==> config.mk <==
export PLATFORM = asap7
export DESIGN_NAME = fifo_fwft_reader
export DESIGN_NICKNAME = d
export VERILOG_FILES = /design/src/rtl/fifo_fwft_reader.sv
export SDC_FILE = /design/constraint.sdc
export NUM_CORES = 1
export LEC_CHECK = 0
export BUFFER_PORTS_ARGS = -buffer_cell BUFx2_ASAP7_75t_R
export CAP_MARGIN = 5
export CELL_PAD_IN_SITES_DETAIL_PLACEMENT = 1
export CELL_PAD_IN_SITES_GLOBAL_PLACEMENT = 1
export CORE_MARGIN = 1
export CORE_UTILIZATION = 44
export CORNER = BC
export DETAILED_ROUTE_END_ITERATION = 10
export PLACE_DENSITY = 0.8
export SLEW_MARGIN = 20
export SYNTH_ARGS = -nofsm -noshare
export SYNTH_HDL_FRONTEND = slang
export SYNTH_SLANG_ARGS = --single-unit
==> constraint.sdc <==
# times in ps, capacitances in fF
create_clock -name clk -period 237 [get_ports clk]
set_input_delay 23.7 -clock clk [delete_from_list [all_inputs] [get_ports clk]]
set_output_delay 23.7 -clock clk [all_outputs]
set_load 3 [all_outputs]
==> src/rtl/fifo_fwft_reader.sv <==
// fifo_fwft_reader: turns a standard-mode FIFO read port into a first-word-fall-through valid/ready stream
module fifo_fwft_reader #(
  parameter int DATA_WIDTH = 8,
  parameter int CNT_WIDTH = 16
) (
  input  logic                  clk,
  input  logic                  rst,
  input  logic                  fifo_empty,
  output logic                  fifo_rd_en,
  input  logic [DATA_WIDTH-1:0] fifo_rd_data,
  output logic                  m_valid,
  input  logic                  m_ready,
  output logic [DATA_WIDTH-1:0] m_data,
  output logic [1:0]            occ,
  output logic [CNT_WIDTH-1:0]  rd_count
);
  logic                  inflight, head, tail, pop, head_nx;
  logic [1:0]            occ_nx;
  logic [DATA_WIDTH-1:0] mem [2];
  // occ + inflight never exceeds 2 and pop implies occ >= 1, so 2 bits cannot wrap
  always_comb begin
    pop = m_valid & m_ready;
    occ_nx = occ + {1'b0, inflight} - {1'b0, pop};
    fifo_rd_en = !rst & !fifo_empty & (occ_nx < 2'd2);
    head_nx = head ^ pop;
  end
  always_ff @(posedge clk) begin
    if (rst) begin
      occ <= '0;
      inflight <= 1'b0;
      head <= 1'b0;
      tail <= 1'b0;
      m_valid <= 1'b0;
      m_data <= '0;
      rd_count <= '0;
    end else begin
      occ <= occ_nx;
      inflight <= fifo_rd_en;
      head <= head_nx;
      if (inflight) begin
        mem[tail] <= fifo_rd_data;
        tail <= ~tail;
      end
      m_valid <= occ_nx != 2'd0;
      // the word landing this cycle becomes the head only when it fills the slot head moves to
      m_data <= (inflight && tail == head_nx) ? fifo_rd_data : mem[head_nx];
      rd_count <= rd_count + CNT_WIDTH'(pop);
    end
  end
endmodule

==> results.py, run 1 <==
metrics = {
    "critical_path": {
        "cp_num_buf_inv": 2,
        "cp_max_fo": 4,
        "required_ps": 213,
        "arrival_ps": 202,
        "crit_path_max_incr_delay_ps": 48,
        "reg2reg_slack_ps": 38,
        "reg2reg_from": "m_valid",
        "crit_path_end_kind": "output port",
        "r2r_cells": 5,
        "crit_type": "flip-flop to output port",
        "critPathSlowestCell": "DFFHQNx2",
        "crit_chain": "INVx1 -> AND4x1 -> AO21x1 -> XNOR2x2 -> AND3x1 -> BUFx2",
        "worstReg2RegEnd": "m_data[5]",
        "start_kind": "flip-flop",
        "cp_top_family": "flip-flops",
    },
    "floorplan": {
        "coreArea_um2": 67.36,
        "fp.dieH_um": 10.36,
        "top_level_ports": 40,
        "start_util_pct": 45.69,
        "dieArea_um2": 107.4,
        "die_x_um": 10.36,
        "rows": 30,
    },
    "sta": {
        "finalCritPeriodShare_pct": 95.03,
        "fin_setup_tns_ps": 0,
        "slew_violations": 0,
        "max_clock_freq_ghz": 4.440,
        "grt_setup_unrepaired": "no",
        "min_period_ps": 225.2,
        "setup_viol": 0,
        "tightest_slew_ps": 102.4,
        "hold_violations": 0,
        "slew_headroom_pct": 68.00,
        "worst_clock_skew_ps": 4.672,
        "holdWs_ps": 8.033,
    },
    "detailed_routing": {
        "wirelength_m2_um": 228,
        "highest_layer": "M5",
        "drc": 0,
        "routedWlPerCell_um": 1.592,
        "drtIter0Drc": 15,
        "routed_wl_um": 543,
        "ant_nets": 0,
        "first_pass_iters": 2,
        "vias_per_cell": 6.147,
        "wl_m4_um": 22,
        "wl_m3_um": 263,
        "dr_total_vias": 2096,
    },
    "pwr": {
        "internal_power_mw": 0.6646,
        "power_mw": 0.9717,
        "pwr-share-clk_pct": 13.3,
        "switching_share_pct": 31.61,
        "p_per_area_mw_per_mm2": 27180,
        "p_leak_nw": 21.28,
        "combPwrFrac_pct": 33.9,
        "seq_power_share_pct": 52.8,
        "power.switching_mw": 0.3071,
        "ir_worst_vdd_mv": 4.548,
    },
    "worst_hold_path": {
        "min_path_type": "input pin to flip-flop",
        "hp-start": "fifo_rd_data[5]",
        "whs_endpoint": "mem[0][5]",
        "hold-path-cell-count": 3,
    },
    "placement": {
        "place.gp.congestion": 0.5188,
        "port-buffer-count": 39,
        "post-dp-hpwl_um": 405.2,
    },
    "status": {
        "outcome": "completed",
    },
    "logic_synthesis": {
        "yosysTopAreaCellShare_pct": 43.58,
        "ys_async_sr_fraction_pct": 0,
        "synthTopCellsByCount": "DFFHQNx1, INVx1, AND3x1, OA21x2, AO21x1",
        "syn_area_per_cell_um2": 0.1310,
        "ys_types": 30,
        "synth_seq_area_share_pct": 43.58,
        "syn_inst": 235,
        "ys_ff_latch": 46,
        "synth_most_common_cell": "DFFHQNx1",
        "synth_flop_cell": "DFFHQNx1",
        "synth_fp_nets": 247,
        "syn_area_um2": 30.78,
        "yosys_warnings": 1,
        "synthTopCellsByArea": "DFFHQNx1, AND3x1, OA21x2",
        "yosysTopAreaCell": "DFFHQNx1",
    },
    "clock_network": {
        "cts_buffers": 5,
        "cts_buffer_depth": 2,
        "clkTransAtPathRegs_ps": 29,
        "clkLatencyLatePin_ps": 41,
        "cts_root_buf": "BUFx2",
        "cts_tree": "done",
        "cts_num_sinks": 46,
        "htreeDepth": 2,
    },
    "finish": {
        "nets": 293,
        "num_antenna_cells": 0,
        "drive_gt1_share_pct": 37.01,
        "postLayoutCoreUtil_pct": 53.07,
        "area.growth.synth_to_final_pct": 16.16,
    },
    "grt": {
        "grt_pass1_vias": 2085,
        "grt-ovfl-total": 0,
        "grt.total_usage_pct": 6.416,
        "grt_pass1_wl_um": 902,
        "grt_start_max_net_pins": 17,
    },
    "job": {
        "max_cap_violations": 0,
    },
}
-- layout by cell type, fill, tap and decap left out --
cell       n
OR3x2      2
DFFHQNx2   1
AND2x2     7
OR3x1     10
DFFHQNx1  45
INVx1     32
OA21x2    18
AND5x1     1
AOI21x1    2
AOI211x1   8
NOR2x2     1
XNOR2x2    8
OR5x1      1
AND3x1    23
AO31x2     1
INVx2      1
OR4x2      1
OR2x2      3
OR4x1      5
BUFx2     55
AO21x1    17
OAI21x1    3
XOR2x2     1
NOR2x1    12
AO21x2     1
NOR3x1     1
BUFx3      3
INVx3      1
AND4x1     1
NAND2x1   16
-- layer usage --
metal	track usage (%)	up-vias
M1	-	864
M2	13.70	1131
M3	12.67	72
M4	1.859	29
M5	3.095	0
M6	0	0
M7	0	-
-- what timing repair did --
item,CTS,global route
setup buffers,0,1
resized for setup,1,0
endpoints found under the hold margin,17,0
setup endpoints to repair,1,1
hold buffers,9,0
-- state kept, by name, indices dropped and copies added, names as in the netlist --
register	cells
m_data	8
inflight	1
tail	1
m_valid	1
head	1
rd_count	16
occ	2
mem	16
-- worst max path at each step --
stage,cells past startpoint,endpoint,startpoint,slack (ps)
2_1_floorplan,5,fifo_rd_en,m_valid,53
3_3_place_gp,4,m_data[3],m_valid,39
3_5_place_dp,4,m_data[4],m_valid,36
4_1_cts,6,fifo_rd_en,m_valid,2
5_1_grt,6,fifo_rd_en,m_valid,4
6_report,6,fifo_rd_en,m_valid,12
-- worst register-to-register path: stages, from the launching register on --
cell and delay, ps:
DFFHQNx2 48, BUFx3 19, OAI21x1 35, AND3x1 51, NOR2x2 26, AO21x1 23
-- cells by family (layout without fill, tap and decap cells) --
group	Yosys count	count (layout)	share of synthesized area, %
AND/OR/NAND/NOR	84	84	24.96
AO/OA/AOI/OAI	50	50	18.33
flip-flops	46	46	43.58
buffers and inverters	46	92	8.432
XOR/XNOR	9	9	4.690
-- power groups by stage --
| stage | sequential [mW] | clock, mW | combinational (mW) |
|---|---|---|---|
| 6_report | 0.513 | 0.129 | 0.329 |
| 5_1_grt | 0.519 | 0.137 | 0.345 |
| 4_1_cts | 0.516 | 0.130 | 0.325 |
| 3_5_place_dp | 0.528 | 0 | 0.321 |
| 3_3_place_gp | 0.527 | 0 | 0.316 |
| 2_1_floorplan | 0.517 | 0 | 0.271 |
-- metrics by stage --
stage / std cells / cell area [µm²] / setup slack, ps
floorplan: 235 / 30.78 / 53.25
global placement: 324 / 34.48 / 39.05
detailed placement: 324 / 34.48 / 36.01
CTS: 340 / 35.66 / 1.869
global route: 341 / 35.75 / 3.932
finish: 341 / 35.75 / 11.79
-- final cells by class --
cell class	instances	area (µm²)
fill	494	31.61
multi-input combinational	143	14.77
sequential	46	13.43
timing repair buffer	51	3.762
tap	60	1.750
inverter	34	1.531
clock buffer	7	0.5103
No activity file was read; power rests on OpenSTA's default activity.
==> run 2: changes to the inputs <==
--- a/config.mk
+++ b/config.mk
@@ -13,7 +13,8 @@
 export CORE_UTILIZATION = 44
 export CORNER = BC
 export DETAILED_ROUTE_END_ITERATION = 10
-export PLACE_DENSITY = 0.8
+export PLACE_DENSITY = 0.89
+export RECOVER_POWER = 25
 export SLEW_MARGIN = 20
 export SYNTH_ARGS = -nofsm -noshare
 export SYNTH_HDL_FRONTEND = slang
==> results.py, run 2 (synthesized netlist as in run 1, its figures left out) <==
metrics = {
    "status": {
        "outcome": "completed",
    },
    "floorplan": {
        "top_level_ports": 40,
        "rows": 30,
        "die_x_um": 10.36,
        "start_util_pct": 45.69,
        "coreArea_um2": 67.36,
        "fp.dieH_um": 10.36,
        "dieArea_um2": 107.4,
    },
    "clock_network": {
        "cts_tree": "done",
        "htreeDepth": 2,
        "cts_buffers": 5,
        "cts_num_sinks": 46,
        "cts_buffer_depth": 2,
        "cts_root_buf": "BUFx2",
        "clkTransAtPathRegs_ps": 29,
        "clkLatencyLatePin_ps": 40,
    },
    "grt": {
        "grt_pass1_vias": 2107,
        "grt-ovfl-total": 0,
        "grt.total_usage_pct": 6.404,
        "grt_start_max_net_pins": 17,
        "grt_pass1_wl_um": 910,
    },
    "detailed_routing": {
        "routedWlPerCell_um": 1.572,
        "ant_nets": 0,
        "drc": 0,
        "vias_per_cell": 6.132,
        "routed_wl_um": 536,
        "drtIter0Drc": 47,
        "first_pass_iters": 2,
        "dr_total_vias": 2091,
    },
    "pwr": {
        "pwr-share-clk_pct": 13.2,
        "ir_worst_vdd_mv": 4.549,
        "p_per_area_mw_per_mm2": 27130,
        "switching_share_pct": 31.54,
        "power_mw": 0.9694,
        "internal_power_mw": 0.6636,
        "seq_power_share_pct": 52.9,
        "power.switching_mw": 0.3058,
        "combPwrFrac_pct": 33.9,
        "p_leak_nw": 21.24,
    },
    "job": {
        "max_cap_violations": 0,
    },
    "sta": {
        "worst_clock_skew_ps": 3.654,
        "setup_ws_ps": 11.12,
        "setup_viol": 0,
        "slew_violations": 0,
        "tightest_slew_ps": 103.0,
        "min_period_ps": 225.9,
        "finalCritPeriodShare_pct": 95.31,
        "max_clock_freq_ghz": 4.427,
        "slew_headroom_pct": 67.80,
        "hold_violations": 0,
        "grt_setup_unrepaired": "no",
        "fin_setup_tns_ps": 0,
        "holdWs_ps": 7.257,
    },
    "finish": {
        "layout_common_cells": "BUFx2, DFFHQNx1, INVx1, AND3x1, OA21x2",
        "postLayoutCoreUtil_pct": 53.05,
        "seq_area_um2": 13.43,
        "fin_area_um2": 35.74,
        "drive_gt1_share_pct": 37.01,
        "layout_commonest_cell": "BUFx2",
        "nets": 293,
        "fin_cells": 341,
        "fillers": 485,
        "top_regs": "mem: 16 flops, rd_count: 16 flops, m_data: 8 flops",
        "multiInputGateArea_um2": 14.77,
        "area.growth.synth_to_final_pct": 16.11,
        "num_antenna_cells": 0,
    },
    "critical_path": {
        "arrival_ps": 202,
        "cp_max_fo": 7,
        "required_ps": 213,
        "start_kind": "flip-flop",
        "crit_type": "flip-flop to output port",
        "crit_path_end_kind": "output port",
    },
    "placement": {
        "dp_worst_setup_slack_ps": 37.93,
        "post-dp-hpwl_um": 397.8,
        "place.gp.congestion": 0.5281,
        "dp_cells": 324,
        "port-buffer-count": 39,
        "place_area_um2": 34.48,
    },
    "worst_hold_path": {
        "min_path_type": "input pin to flip-flop",
    },
}
## run 2: layout make-up
class / instances / share of cell area, %
clock buffer: 7 / 1.428
inverter: 34 / 4.284
multi-input combinational: 143 / 41.33
sequential: 46 / 37.58
tap: 60 / 4.896
timing repair buffer: 51 / 10.49
## run 2: final timing paths
kind	start	to	slack [ps]	depth (start not counted)
max	inflight	fifo_rd_en	11	5
min	rst	m_valid	7	2
max reg2reg	m_valid	m_data[2]	30	5
min reg2reg	mem[1][4]	mem[1][4]	46	2
## run 2: power groups by stage
stage / sequential [mW] / combinational [mW] / clock, mW
finish: 0.512 / 0.329 / 0.128
CTS: 0.516 / 0.325 / 0.130
global placement: 0.527 / 0.315 / 0
floorplan: 0.517 / 0.271 / 0
global route: 0.518 / 0.346 / 0.137
detailed placement: 0.528 / 0.321 / 0
## run 2: worst max-delay path: stages (launching register included)
cell,delay (ps)
DFFHQNx1,59
AND4x1,27
AO21x1,13
XNOR2x2,30
AND3x1,15
BUFx2,16
## run 2: layer usage
| metal | wire length (µm) | track usage, % |
|---|---|---|
| M7 | 0 | 0 |
| M6 | 0 | 0 |
| M5 | 29 | 3.172 |
| M4 | 27 | 1.822 |
| M3 | 256 | 12.65 |
| M2 | 222 | 13.65 |
## run 2: timing repair
action,CTS,global route
setup endpoints to repair,1,1
gates resized for setup,1,0
endpoints found under the hold margin,17,0
setup buffers,0,1
hold buffers,9,0
